[src/rtl/ccm_scheduler_if.sv]
// ccm_scheduler_if: start/config, weight-fetch, CCM strobe and output
// handshake bundle between ccm_scheduler (master) and its environment (slave).
interface ccm_scheduler_if #(
    parameter int DIM_W = 9
);
    logic             start;
    logic [DIM_W-1:0] cfg_width;
    logic [DIM_W-1:0] cfg_height;
    logic             wgt_req;
    logic             wgt_ack;
    logic             Weight_en;
    logic             en;
    logic             en_output;
    logic [DIM_W-1:0] col;
    logic [DIM_W-1:0] row;
    logic             data_rd_en;
    logic             out_valid;
    logic             out_ready;
    logic             busy;
    logic             done;
    logic             cfg_err;

    modport master (
        input  start, cfg_width, cfg_height, wgt_ack, out_ready,
        output wgt_req, Weight_en, en, en_output, col, row, data_rd_en,
               out_valid, busy, done, cfg_err
    );

    modport slave (
        output start, cfg_width, cfg_height, wgt_ack, out_ready,
        input  wgt_req, Weight_en, en, en_output, col, row, data_rd_en,
               out_valid, busy, done, cfg_err
    );
endinterface

[src/rtl/ccm_scheduler.sv]
// ccm_scheduler: frame sequencer for the CCM. Fetches weights, walks the
// padded frame in raster order, tags pixels that complete a 3x3 window and
// tracks those tags through the CCM pipeline to drive out_valid.
// Optional macro CCM_SCHED_PERF_EN adds perf_cycles/perf_stalls counters.
//
// state  | meaning
// IDLE   | waiting for start; config checked here
// LOAD_W | wgt_req high until wgt_ack is seen
// RUN    | one pixel per non-stalled cycle, raster order
// DRAIN  | flushing the tag pipeline, PIPE_LAT advances
module ccm_scheduler #(
    parameter int PIPE_LAT = 3,
    parameter int DIM_W    = 9
) (
    input  logic               clk,
    input  logic               rst,
`ifdef CCM_SCHED_PERF_EN
    output logic [31:0]        perf_cycles,
    output logic [31:0]        perf_stalls,
`endif
    ccm_scheduler_if.master    bus
);
    localparam logic [1:0] IDLE   = 2'd0;
    localparam logic [1:0] LOAD_W = 2'd1;
    localparam logic [1:0] RUN    = 2'd2;
    localparam logic [1:0] DRAIN  = 2'd3;

    localparam int CNT_W = $clog2(PIPE_LAT + 1);

    logic [1:0]          state;
    logic [DIM_W-1:0]    col_q;
    logic [DIM_W-1:0]    row_q;
    logic [DIM_W-1:0]    width_q;
    logic [DIM_W-1:0]    height_q;
    logic [PIPE_LAT-1:0] tag_sr;
    logic [CNT_W-1:0]    drain_cnt;
    logic                weight_en_q;
    logic                done_q;
    logic                cfg_err_q;

    logic stall;
    logic run_en;
    logic advance;
    logic tag_in;
    logic cfg_ok;
    logic last_col;
    logic last_row;
    logic drain_last;

    // A pending result the sink refuses freezes the whole pipeline.
    assign stall      = tag_sr[PIPE_LAT-1] & ~bus.out_ready;
    assign run_en     = (state == RUN) & ~stall;
    assign advance    = run_en | ((state == DRAIN) & ~stall);
    assign tag_in     = run_en & (col_q >= DIM_W'(2)) & (row_q >= DIM_W'(2));
    assign cfg_ok     = (bus.cfg_width >= DIM_W'(3)) & (bus.cfg_height >= DIM_W'(3));
    assign last_col   = (col_q == width_q - DIM_W'(1));
    assign last_row   = (row_q == height_q - DIM_W'(1));
    assign drain_last = (drain_cnt == CNT_W'(1));

    // Sequencer state, frame size capture and raster position counters.
    always_ff @(posedge clk or posedge rst) begin
        if (rst) begin
            state     <= IDLE;
            width_q   <= '0;
            height_q  <= '0;
            col_q     <= '0;
            row_q     <= '0;
            drain_cnt <= '0;
        end else begin
            case (state)
                IDLE: begin
                    if (bus.start && cfg_ok) begin
                        state    <= LOAD_W;
                        width_q  <= bus.cfg_width;
                        height_q <= bus.cfg_height;
                        col_q    <= '0;
                        row_q    <= '0;
                    end
                end
                LOAD_W: begin
                    if (bus.wgt_ack) begin
                        state <= RUN;
                    end
                end
                RUN: begin
                    if (run_en) begin
                        if (last_col) begin
                            col_q <= '0;
                            if (last_row) begin
                                row_q     <= '0;
                                state     <= DRAIN;
                                drain_cnt <= CNT_W'(PIPE_LAT);
                            end else begin
                                row_q <= row_q + DIM_W'(1);
                            end
                        end else begin
                            col_q <= col_q + DIM_W'(1);
                        end
                    end
                end
                DRAIN: begin
                    if (advance) begin
                        drain_cnt <= drain_cnt - CNT_W'(1);
                        if (drain_last) begin
                            state <= IDLE;
                        end
                    end
                end
                default: state <= IDLE;
            endcase
        end
    end

    // Single-cycle strobes: weight latch, config error and frame done.
    always_ff @(posedge clk or posedge rst) begin
        if (rst) begin
            weight_en_q <= 1'b0;
            cfg_err_q   <= 1'b0;
            done_q      <= 1'b0;
        end else begin
            weight_en_q <= (state == LOAD_W) & bus.wgt_ack;
            cfg_err_q   <= (state == IDLE) & bus.start & ~cfg_ok;
            done_q      <= (state == DRAIN) & advance & drain_last;
        end
    end

    // Window tags ride alongside the CCM pipeline; the oldest one is out_valid.
    always_ff @(posedge clk or posedge rst) begin
        if (rst) begin
            tag_sr <= '0;
        end else if (advance) begin
            tag_sr <= (tag_sr << 1) | PIPE_LAT'(tag_in);
        end
    end

`ifdef CCM_SCHED_PERF_EN
    // Busy and stall cycle counters, cleared when a frame is accepted.
    always_ff @(posedge clk or posedge rst) begin
        if (rst) begin
            perf_cycles <= '0;
            perf_stalls <= '0;
        end else if (state == IDLE) begin
            if (bus.start && cfg_ok) begin
                perf_cycles <= '0;
                perf_stalls <= '0;
            end
        end else begin
            perf_cycles <= perf_cycles + 32'd1;
            if (stall) begin
                perf_stalls <= perf_stalls + 32'd1;
            end
        end
    end
`endif

    assign bus.wgt_req    = (state == LOAD_W);
    assign bus.Weight_en  = weight_en_q;
    assign bus.en         = run_en;
    assign bus.en_output  = run_en;
    assign bus.data_rd_en = run_en;
    assign bus.col        = col_q;
    assign bus.row        = row_q;
    assign bus.out_valid  = tag_sr[PIPE_LAT-1];
    assign bus.busy       = (state != IDLE);
    assign bus.done       = done_q;
    assign bus.cfg_err    = cfg_err_q;
endmodule

[src/flat_wrapper.sv]
// flat-port wrapper written by rule: the top's interface ports become plain ports
module ccm_scheduler_flat 
#(
    parameter int PIPE_LAT = 3,
    parameter int DIM_W    = 9
)
  (clk, rst, bus_start, bus_cfg_width, bus_cfg_height, bus_wgt_ack, bus_out_ready, bus_wgt_req, bus_Weight_en, bus_en, bus_en_output, bus_col, bus_row, bus_data_rd_en, bus_out_valid, bus_busy, bus_done, bus_cfg_err);
  ccm_scheduler_if #(.DIM_W(DIM_W)) bus_i ();
  input  logic clk;
  input  logic rst;
  input wire logic [$bits(bus_i.start)-1:0] bus_start;
  input wire logic [$bits(bus_i.cfg_width)-1:0] bus_cfg_width;
  input wire logic [$bits(bus_i.cfg_height)-1:0] bus_cfg_height;
  input wire logic [$bits(bus_i.wgt_ack)-1:0] bus_wgt_ack;
  input wire logic [$bits(bus_i.out_ready)-1:0] bus_out_ready;
  output wire logic [$bits(bus_i.wgt_req)-1:0] bus_wgt_req;
  output wire logic [$bits(bus_i.Weight_en)-1:0] bus_Weight_en;
  output wire logic [$bits(bus_i.en)-1:0] bus_en;
  output wire logic [$bits(bus_i.en_output)-1:0] bus_en_output;
  output wire logic [$bits(bus_i.col)-1:0] bus_col;
  output wire logic [$bits(bus_i.row)-1:0] bus_row;
  output wire logic [$bits(bus_i.data_rd_en)-1:0] bus_data_rd_en;
  output wire logic [$bits(bus_i.out_valid)-1:0] bus_out_valid;
  output wire logic [$bits(bus_i.busy)-1:0] bus_busy;
  output wire logic [$bits(bus_i.done)-1:0] bus_done;
  output wire logic [$bits(bus_i.cfg_err)-1:0] bus_cfg_err;
  assign bus_i.start = bus_start;
  assign bus_i.cfg_width = bus_cfg_width;
  assign bus_i.cfg_height = bus_cfg_height;
  assign bus_i.wgt_ack = bus_wgt_ack;
  assign bus_i.out_ready = bus_out_ready;
  assign bus_wgt_req = bus_i.wgt_req;
  assign bus_Weight_en = bus_i.Weight_en;
  assign bus_en = bus_i.en;
  assign bus_en_output = bus_i.en_output;
  assign bus_col = bus_i.col;
  assign bus_row = bus_i.row;
  assign bus_data_rd_en = bus_i.data_rd_en;
  assign bus_out_valid = bus_i.out_valid;
  assign bus_busy = bus_i.busy;
  assign bus_done = bus_i.done;
  assign bus_cfg_err = bus_i.cfg_err;
  ccm_scheduler #(.PIPE_LAT(PIPE_LAT), .DIM_W(DIM_W)) u_core (.clk(clk), .rst(rst), .bus(bus_i));
endmodule
[config.mk]
export PLATFORM = ihp-sg13g2
export DESIGN_NAME = ccm_scheduler_flat
export DESIGN_NICKNAME = d
export VERILOG_FILES = /design/src/rtl/ccm_scheduler_if.sv /design/src/rtl/ccm_scheduler.sv /design/src/flat_wrapper.sv
export SDC_FILE = /design/constraint.sdc
export NUM_CORES = 1
export LEC_CHECK = 0
export ABC_AREA = 1
export BUFFER_PORTS_ARGS = -buffer_cell sg13g2_buf_2
export CORE_MARGIN = 25
export CORE_UTILIZATION = 60
export DETAILED_ROUTE_END_ITERATION = 6
export PLACE_DENSITY = 0.86
export SLEW_MARGIN = 25
export SYNTH_ARGS = -nofsm -noshare
export SYNTH_HDL_FRONTEND = slang
export SYNTH_SLANG_ARGS = --single-unit
[constraint.sdc]
create_clock -name clk -period 3.3 [get_ports clk]
set_input_delay 0.165 -clock clk [delete_from_list [all_inputs] [get_ports clk]]
set_output_delay 0.165 -clock clk [all_outputs]
set_load 0.005 [all_outputs]
Word-level counts from Yosys, hierarchy flattened:

Cells that the tools add are included.

* add/subtract/negate cells: 5
* $mul: 0
* reductions and logical operators: 10
* shift-type cells: 0
* bitwise logic cells: 16
* div/mod/pow operators: 0
* mux-type cells: 18
* equal/unequal tests: 13
* order comparisons: 4

Operator list (count)
* 9-bit two-way mux: 6
* 9-bit by 2-bit >= comparator with 1-bit output (second input constant): 4
* 9-bit case mux with 2 select lines: 2
* 9-bit by 1-bit adder with 9-bit output (second input constant): 2
* 9-bit equality test: 2
* 9-bit by 1-bit subtractor with 9-bit output (second input constant): 2
* 2-bit two-way mux: 8
* 2-bit by 1-bit inequality test with 1-bit output (second input constant): 6
* 1-bit bitwise AND: 11
* 2-bit case mux with 4 select lines: 1
* 7-bit AND reduction: 1
* 2-bit nonzero test: 3
* 5-bit AND reduction: 1
* 2-bit by 1-bit equality test with 1-bit output (second input constant): 2
* 2-bit equality test (second input constant): 2
* 2-bit case mux with 2 select lines: 1
* 4-bit AND reduction: 1
* 1-bit inverter: 3
* 3-bit by 1-bit OR with 3-bit output: 1
* 3-bit AND reduction: 1
* 2-bit zero test: 1
* 2-bit inequality test (second input constant): 1
* 2-bit AND reduction: 1
* 2-bit by 1-bit subtractor with 2-bit output (second input constant): 1
* 2 further kinds: 2

* register bits after elaboration: 46
* output and inout port bits: 27
* memory bits (writable): 0
* memory bits (read-only): 0
* bits in latches: 0
* logic and storage cells: 76
* memories: 0
* input bits: 23

Longest topological paths before layout:

Gate-level depths: netlist of run 1.

* word-level depth: 7
* gate-level depth with buffers: 16
* depth with buffers taken out: 15

Least setup slack after synthesis of run 1:

Ideal clock, no wire load.

* path kind: reg-to-reg
* start point: register u_core.width_q[0]
* end point: register u_core.row_q[5], in the netlist u_core.bus.row[5]
* buffers on the path: 1
* library setup time: 0.122 ns
* required time: 3.178 ns
* path slack: 1.985 ns
* clock period less this slack: 1.315 ns
* stages on the path, launching flop included: 14
* arrival: 1.193 ns
* cell sequence: dfrbpq_1 -> nor2_2 -> nand3_1 -> nor2_2 -> nand3_1 -> nand2_1 -> nand2_1 -> nand2_1 -> nand2_1 -> nor2b_2 -> nand2_2 -> a21oi_2 -> buf_8 -> a21oi_2

* cells in the longest elaborated chain, start to end: 4

RTL lines
* start, declared: line ccm_scheduler.sv:33 `logic [DIM_W-1:0] width_q;`
* start signal, assigned: line ccm_scheduler.sv:74 `width_q <= bus.cfg_width;`
* 9-bit by 1-bit subtractor with 9-bit output: line ccm_scheduler.sv:56 `assign last_col = (col_q == width_q - DIM_W'(1));`
* 9-bit equality test: line ccm_scheduler.sv:56
* 2-bit by 1-bit inequality test with 1-bit output (no line)
* 4-bit AND reduction (no line)
* end signal, assigned: line ccm_scheduler.sv:94 `row_q <= row_q + DIM_W'(1);`
* end, declared: line ccm_scheduler.sv:32 `logic [DIM_W-1:0] row_q;`

No other way between the ends.
A chain may end at the register's enable or synchronous reset.

Worst setup path after layout of run 1:

* start point: register u_core.height_q[1]
* end point: register u_core.state[0]

* cells in the longest elaborated chain, start to end: 4

RTL lines
* start, declared: line ccm_scheduler.sv:34 `logic [DIM_W-1:0] height_q;`
* start signal, assigned: line ccm_scheduler.sv:75 `height_q <= bus.cfg_height;`
* 9-bit by 1-bit subtractor with 9-bit output: line ccm_scheduler.sv:57 `assign last_row = (row_q == height_q - DIM_W'(1));`
* 9-bit equality test: line ccm_scheduler.sv:57
* 2-bit by 1-bit inequality test with 1-bit output (no line)
* 7-bit AND reduction (no line)
* end signal, assigned: line ccm_scheduler.sv:63 `state <= IDLE;`
* end signal, assigned: line ccm_scheduler.sv:73 `state <= LOAD_W;`
* end signal, assigned: line ccm_scheduler.sv:82 `state <= RUN;`
* end, declared: line ccm_scheduler.sv:30 `logic [1:0] state;`

No other way between the ends.

==> results of run 1 <==
## flip-flops by register name, indices dropped and copies added, names as in the netlist, 2 cells and up
signal            cells
u_core.bus.col        9
u_core.bus.row        9
u_core.drain_cnt      2
u_core.height_q       9
u_core.state          2
u_core.tag_sr         3
u_core.width_q        9
## cells in the mapped netlist
cell type   n
nor4_1      7
nand2b_1    3
nor2_2      7
or2_2       1
and2_1      2
buf_1       5
o21ai_1    12
nor2b_1     8
dfrbpq_1   46
inv_1      35
nand3_1    20
nand2_1    75
nor2b_2     1
buf_8       2
xor2_1      6
nor3_1     13
nand2_2     5
nor2_1     47
nand4_1     9
mux2_1      6
a21oi_2     3
xnor2_1    15
a21oi_1    17
## worst max-delay path: cells and delay by family (launching register included)
| kind | cells | cell delay (ps) |
|---|---|---|
| xor gates and xnor gates | 1 | 150 |
| and+or+nand+nor | 10 | 1030 |
| DFF | 1 | 210 |
| buffers and inverters | 1 | 140 |
## logic make-up (layout without fill, tap and decap cells)
family                    Yosys count  in the layout  share of synthesized area (%)
DFF                                46             46                          46.19
buffers and inverters              42            110                          5.615
muxes                               6              6                          2.231
and+or+nand+nor                   198            198                          33.43
xor gates and xnor gates           21             21                          6.248
AOI/OAI and AO/OA                  32             32                          6.285
## metrics by stage
stage	area [um^2]	utilization [%]
after floorplan	4879	-
after global placement	5349	68.91
after detailed placement	5349	68.91
after CTS	5490	70.73
after global routing	5490	70.73
final	5490	70.73
## placed cells by master, fill, tap and decap left out, drive strengths merged
master	Yosys	final
nand3	20	20
inv	35	37
nor2	54	54
nor3	13	13
or2	1	1
nand2b	3	3
buf	7	73
xor2	6	6
dfrbpq	46	46
nand4	9	9
a21oi	20	20
xnor2	15	15
mux2	6	6
nor2b	9	9
o21ai	12	12
and2	2	2
nor4	7	7
nand2	80	80
## path summary, 6_finish.rpt
check | startpoint | end | slack [ps] | cells after the start
worst max-delay path | u_core.height_q[1] | u_core.state[0] | 1660 | 12
worst min-delay path | bus_wgt_ack | u_core.bus.Weight_en | 110 | 2
worst max register to register | u_core.height_q[1] | u_core.state[0] | 1660 | 12
worst min register to register | u_core.tag_sr[1] | u_core.tag_sr[1] | 300 | 2
max in group asynchronous | rst | u_core.bus.row[3] | 2280 | 5
min in group asynchronous | rst | u_core.tag_sr[2] | 310 | 2
## per-layer routing
metal	track usage (%)	vias up	share of wire, %	routed length [um]
Metal1	-	1285	-	-
Metal2	17.16	1061	50	4647
Metal3	10.58	62	46	4208
Metal4	0.1655	0	4.2	392
Metal5	0	-	0	0
## final cells by class
class	count	area [um^2]	share of cell area, %
Multi-Input combinational cell	257	2351	42.83
Sequential cell	46	2253	41.04
Timing Repair Buffer	64	553.4	10.08
Inverter	35	190.5	3.470
Clock buffer	9	130.6	2.379
Clock inverter	2	10.89	0.1983
## power by group through the flow
stage | logic (W) | registers [W] | clock network [W]
2_1_floorplan | 0.000513 | 0.00109 | 0
3_3_place_gp | 0.000631 | 0.00112 | 0
3_5_place_dp | 0.000661 | 0.00112 | 0
4_1_cts | 0.000664 | 0.00112 | 0.000223
5_1_grt | 0.000752 | 0.00114 | 0.000244
6_report | 0.000666 | 0.00112 | 0.000220
==> summary.md, run 1 <==
| Metric | Value |
|---|---|
| Run status | finished, final reports clean |
| Diodes inserted | 0 |
| Avg Inst Size Synth | 14.14 um^2 |
| GPL Wtd Cong | 0.5269 |
| Clock Power Share | 11.0% |
| Fin Setup TNS | 0 ps |
| Tightest hold margin | 109.3 ps |
| Setup ws final | 1656 ps |
| Crit path time final | 1644 ps |
| Post-DR wirelength/cell | 22.39 um |
| Fill cell count | 383 |
| HPWL Detailed | 7.544 mm |
| N_taps | 0 |
| Switching Share | 30.41% |
| Fin. Hold Viols | 0 |
| Area of the die | 19,650 um^2 |
| Relative slew margins | 87.55% |
| Total grt overflow | 0 |
| Synth warn | 1 |
| Vias in the first global route | 2,351 |
| Max clock buf depth | 2 |
| H-tree depth | 3 |
| IO buf count | 49 |
| Worst-path clk slew | 40 ps |
| Wirelength, routed | 9.248 mm |
| CP Class | reg -> reg |
| DRC errors left | 0 |
| Setup Buffers After CTS | 0 |
| Clk sinks | 46 |
| Syn Inst Count | 345 |
| CP endpoint kind | register |
| Critical path data arrival time | 1760 ps |
| Top Ports | 50 |
| Top cells by area, synth | dfrbpq_1, nand2_1, nor2_1 |
| Largest net degree at the start of global routing | 9 |
| Num CTS Buffers | 9 |
| Iter 0 DRT Violations | 191 |
| Overall power | 0.002002 W |
| Via-to-Cell Ratio | 5.831 |
| Crit start category | register |
| Power Dens Cells | 364.7 nW/um^2 |
| Yosys top cell area share | 46.19% |
| Initial Util | 62.86% |
| Cell taking the most area after synthesis | dfrbpq_1 |
| Syn-to-layout area delta | 12.53% |
| Pre-CTS WS | 1673 ps |
| Critical path required time | 3410 ps |
| Routed via count | 2,408 |
| Max-fanout violation count | 0 |
| Post_cts resized | 0 |
| Cell Count, Final, Fillers Out | 413 |
| Fmax | 608.4 MHz |
| Syn nets | 368 |
| RSZ-0062 raised after global routing | false |
| Final Skew | 7.869 ps |
| Die Wd | 140.2 um |
| FP Rows | 23 |
| Register area share after synthesis | 46.19% |
| Max Slew Vio Count | 0 |
| Period utilization | 49.81% |
| Slew at the pin with the worst max-slew slack | 312.2 ps |
| NetSw | 0.0006089 W |
| VDD IR-drop max | 0.007273 V |
| Worst skew pair latency | 230 ps |
| FF+latch count, synth | 46 |
| Drt pass-1 iters | 5 |
| Worst min path class | in -> reg |
| CORE AREA | 7762 um^2 |
| Power Internal | 0.001393 W |
| Post-synth cell types | 23 |
| Layout cell share with drive strength beyond 1 | 18.16% |
| Max stage delay on crit path | 210 ps |
| Worst path cell trace | nor2_2 -> nand4_1 -> nor2_2 -> nand3_1 -> xnor2_1 -> nor2_2 -> nand2_2 -> nand2_2 -> buf_1 -> nand3_1 -> nand2_1 -> nand2_1 |
| All-layer global routing usage | 6.779% |
| Endpoints failing setup | 0 |
| Remaining antenna violation count | 0 |
| Post-synth design cell area | 4879 um^2 |
| Critical path fanouts, max | 7 |
| Slowest cell on crit path | dfrbpq_1 |
| Nets@finish | 436 |
| Post-cts hold buffer count | 0 |
| CTS tree | built |
| Dpl cells | 402 |
| First-pass GRT wire length | 14.88 mm |
| Pleak | 168.9 nW |
| CP most frequent cell | nor2_2 |
| Initial antenna violation count | 0 |
| Gate power share | 33.3% |
| Clock root buffer | buf_4 |
| Part of the power in registers | 55.8% |
| Die H | 140.2 um |
| Max Cap Viol | 0 |
Power figures use the tool's default switching activity.
==> run 2: changes to the inputs <==
CORE_UTILIZATION = 51   (was 60)
PLACE_DENSITY = 0.77   (was 0.86)
clock period = 1.38 ns   (was 3.3 ns; I/O delays follow)
==> run 2 against run 1 <==
The flow now finishes with violations (setup timing); total power is 150% higher; combinational power grew to 2.8 times the previous value; clock skew fell by 1.9 ps; maximum frequency increased by 18%; non-clock buffer count is 39 higher; global-route usage decreased by 1.1 points.
==> summary.md, run 2 (synthesized netlist as in run 1, its figures left out) <==
| Metric | Value |
|---|---|
| Largest net degree at the start of global routing | 9 (unchanged) |
| Top Ports | 50 (unchanged) |
| Critical path data arrival time | 1500 ps (was 1760 ps) |
| Routed via count | 2,387 (was 2,408) |
| FP Rows | 25 (was 23) |
| Overall power | 0.004973 W (was 0.002002 W) |
| Area of the die | 21,850 um^2 (was 19,650 um^2) |
| HPWL Detailed | 7.267 mm (was 7.544 mm) |
| RSZ-0062 raised after global routing | true (was false) |
| Final Skew | 5.925 ps (was 7.869 ps) |
| Pleak | 230.6 nW (was 168.9 nW) |
| Syn-to-layout area delta | 21.05% (was 12.53%) |
| Drt pass-1 iters | 4 (was 5) |
| Nets@finish | 475 (was 436) |
| Fin. Hold Viols | 0 (unchanged) |
| Max Slew Vio Count | 0 (unchanged) |
| Diodes inserted | 0 (unchanged) |
| Power Dens Cells | 842.1 nW/um^2 (was 364.7 nW/um^2) |
| Fin util | 64.46% (was 70.73%) |
| Wirelength, routed | 8.706 mm (was 9.248 mm) |
| Clk sinks | 46 (unchanged) |
| CTS tree | built (unchanged) |
| All-layer global routing usage | 5.698% (was 6.779%) |
| Worst skew pair latency | 230 ps (about the same) |
| Hold path depth | 3 (was 2) |
| Layout cell share with drive strength beyond 1 | 20.80% (was 18.16%) |
| Max Cap Viol | 0 (unchanged) |
| Endpoints failing setup | 10 (was 0) |
| Run status | complete, but fails checks (was finished, final reports clean) |
| Via-to-Cell Ratio | 5.281 (was 5.831) |
| Post-DR wirelength/cell | 19.26 um (was 22.39 um) |
| Max-fanout violation count | 0 (unchanged) |
| Vias in the first global route | 2,373 (was 2,351) |
| N_taps | 0 (unchanged) |
| Critical path fanouts, max | 8 (was 7) |
| GPL Wtd Cong | 0.4837 (was 0.5269) |
| H-tree depth | 3 (unchanged) |
| Iter 0 DRT Violations | 192 (was 191) |
| Crit start category | register (unchanged) |
| Initial antenna violation count | 0 (unchanged) |
| CORE AREA | 9163 um^2 (was 7762 um^2) |
| Clock root buffer | buf_4 (unchanged) |
| Most frequent cells in the layout | nand2_1, buf_2, nor2_1 (unchanged) |
| Relative slew margins | 90.02% (was 87.55%) |
| Reg2Reg Depth | 14 (was 12) |
| Total grt overflow | 0 (unchanged) |
| Initial Util | 53.25% (was 62.86%) |
| Max clock buf depth | 2 (unchanged) |
| Commonest non-fill, non-tap cell in the layout | nand2_1 (unchanged) |
| Worst min path class | in -> reg (unchanged) |
| Crit path time final | 1397 ps (was 1644 ps) |
| Fmax | 715.9 MHz (was 608.4 MHz) |
| Die H | 147.8 um (was 140.2 um) |
| Period utilization | 101.2% (was 49.81%) |
| CP endpoint kind | register (unchanged) |
| IO buf count | 49 (unchanged) |
| Tightest hold margin | 18.35 ps (was 109.3 ps) |
| Critical path required time | 1490 ps (was 3410 ps) |
| Remaining antenna violation count | 0 (unchanged) |
| DRC errors left | 0 (unchanged) |
| First-pass GRT wire length | 13.90 mm (was 14.88 mm) |
| VDD IR-drop max | 0.007381 V (was 0.007273 V) |
| Slew at the pin with the worst max-slew slack | 250.1 ps (was 312.2 ps) |
| Worst-path clk slew | 50 ps (was 40 ps) |
| CP Class | reg -> reg (unchanged) |
| Setup ws final | -16.81 ps (was 1656 ps) |
| Num CTS Buffers | 9 (unchanged) |
| Failing checks | setup timing |
| Die Wd | 147.8 um (was 140.2 um) |
==> run 2: cell types whose count changed in the layout (fill, tap and decap cells not counted), sizes merged <==
cell,change
dlygate4sd3,+4
buf,+35
==> run 2: timing repair <==
action	in CTS	in global routing
hold buffers	0	4
gates resized for setup	6	8
pin swaps	10	6
setup endpoints to repair	16	22
hold endpoints to repair	0	4
setup buffers	5	1
==> run 2: layer usage <==
metal	wire length [um]	share of wire (%)	global-route usage, %
Metal4	147	1.7	0
Metal3	3753	43	8.917
Metal2	4805	55	14.52
Metal5	0	0	0
==> run 2: area by class of cell <==
type	count	area, um^2
inverters	35	192.3
clock inverters	2	10.89
fillers	512	3257
flip-flops and latches	46	2255
clock buffers	9	130.6
repair buffers	103	941.7
multi-input cells	257	2375
==> run 2: worst max-delay path, cell delays in order (launching register included) <==
cell      delay (ps)
dfrbpq_2         190
nor2_2            70
nand3_1          120
nor2_2            90
nand3_1          120
nand2_1           70
nand2_2           70
nand2_2           40
nand2_2           50
nor2b_2           60
nand2_2           80
a21oi_2          110
buf_8            110
nand2_1           60
o21ai_1           40
==> run 2: power by group <==
part	total, W	internal, W	switching, W
sequential	0.00259	0.00241	0.000183
combinational	0.00187	0.000875	0.000996
clock	0.000513	0.000244	0.000269
total	0.00497	0.00352	0.00145
==> run 2: final timing paths <==
check	start	endpoint	slack, ps
max	u_core.width_q[0]	u_core.bus.row[8]	-20
min	bus_cfg_width[3]	u_core.width_q[3]	20
max reg2reg	u_core.width_q[0]	u_core.bus.row[8]	-20
min reg2reg	u_core.tag_sr[1]	u_core.tag_sr[1]	300
max in group asynchronous	rst	u_core.tag_sr[0]	830
min in group asynchronous	rst	u_core.width_q[0]	160
==> run 2: stage by stage <==
| step | instances | area, um^2 | setup TNS (ps) | setup slack, ps |
|---|---|---|---|---|
| CTS | 447 | 5802 | -94.60 | -23.33 |
| detailed placement | 431 | 5607 | -148.5 | -38.01 |
| floorplan | 345 | 4879 | 0 | 64.77 |
| global placement | 431 | 5607 | 0 | 17.39 |
| global route | 452 | 5906 | -2697 | -164.0 |
| finish | 452 | 5906 | -86.69 | -16.81 |
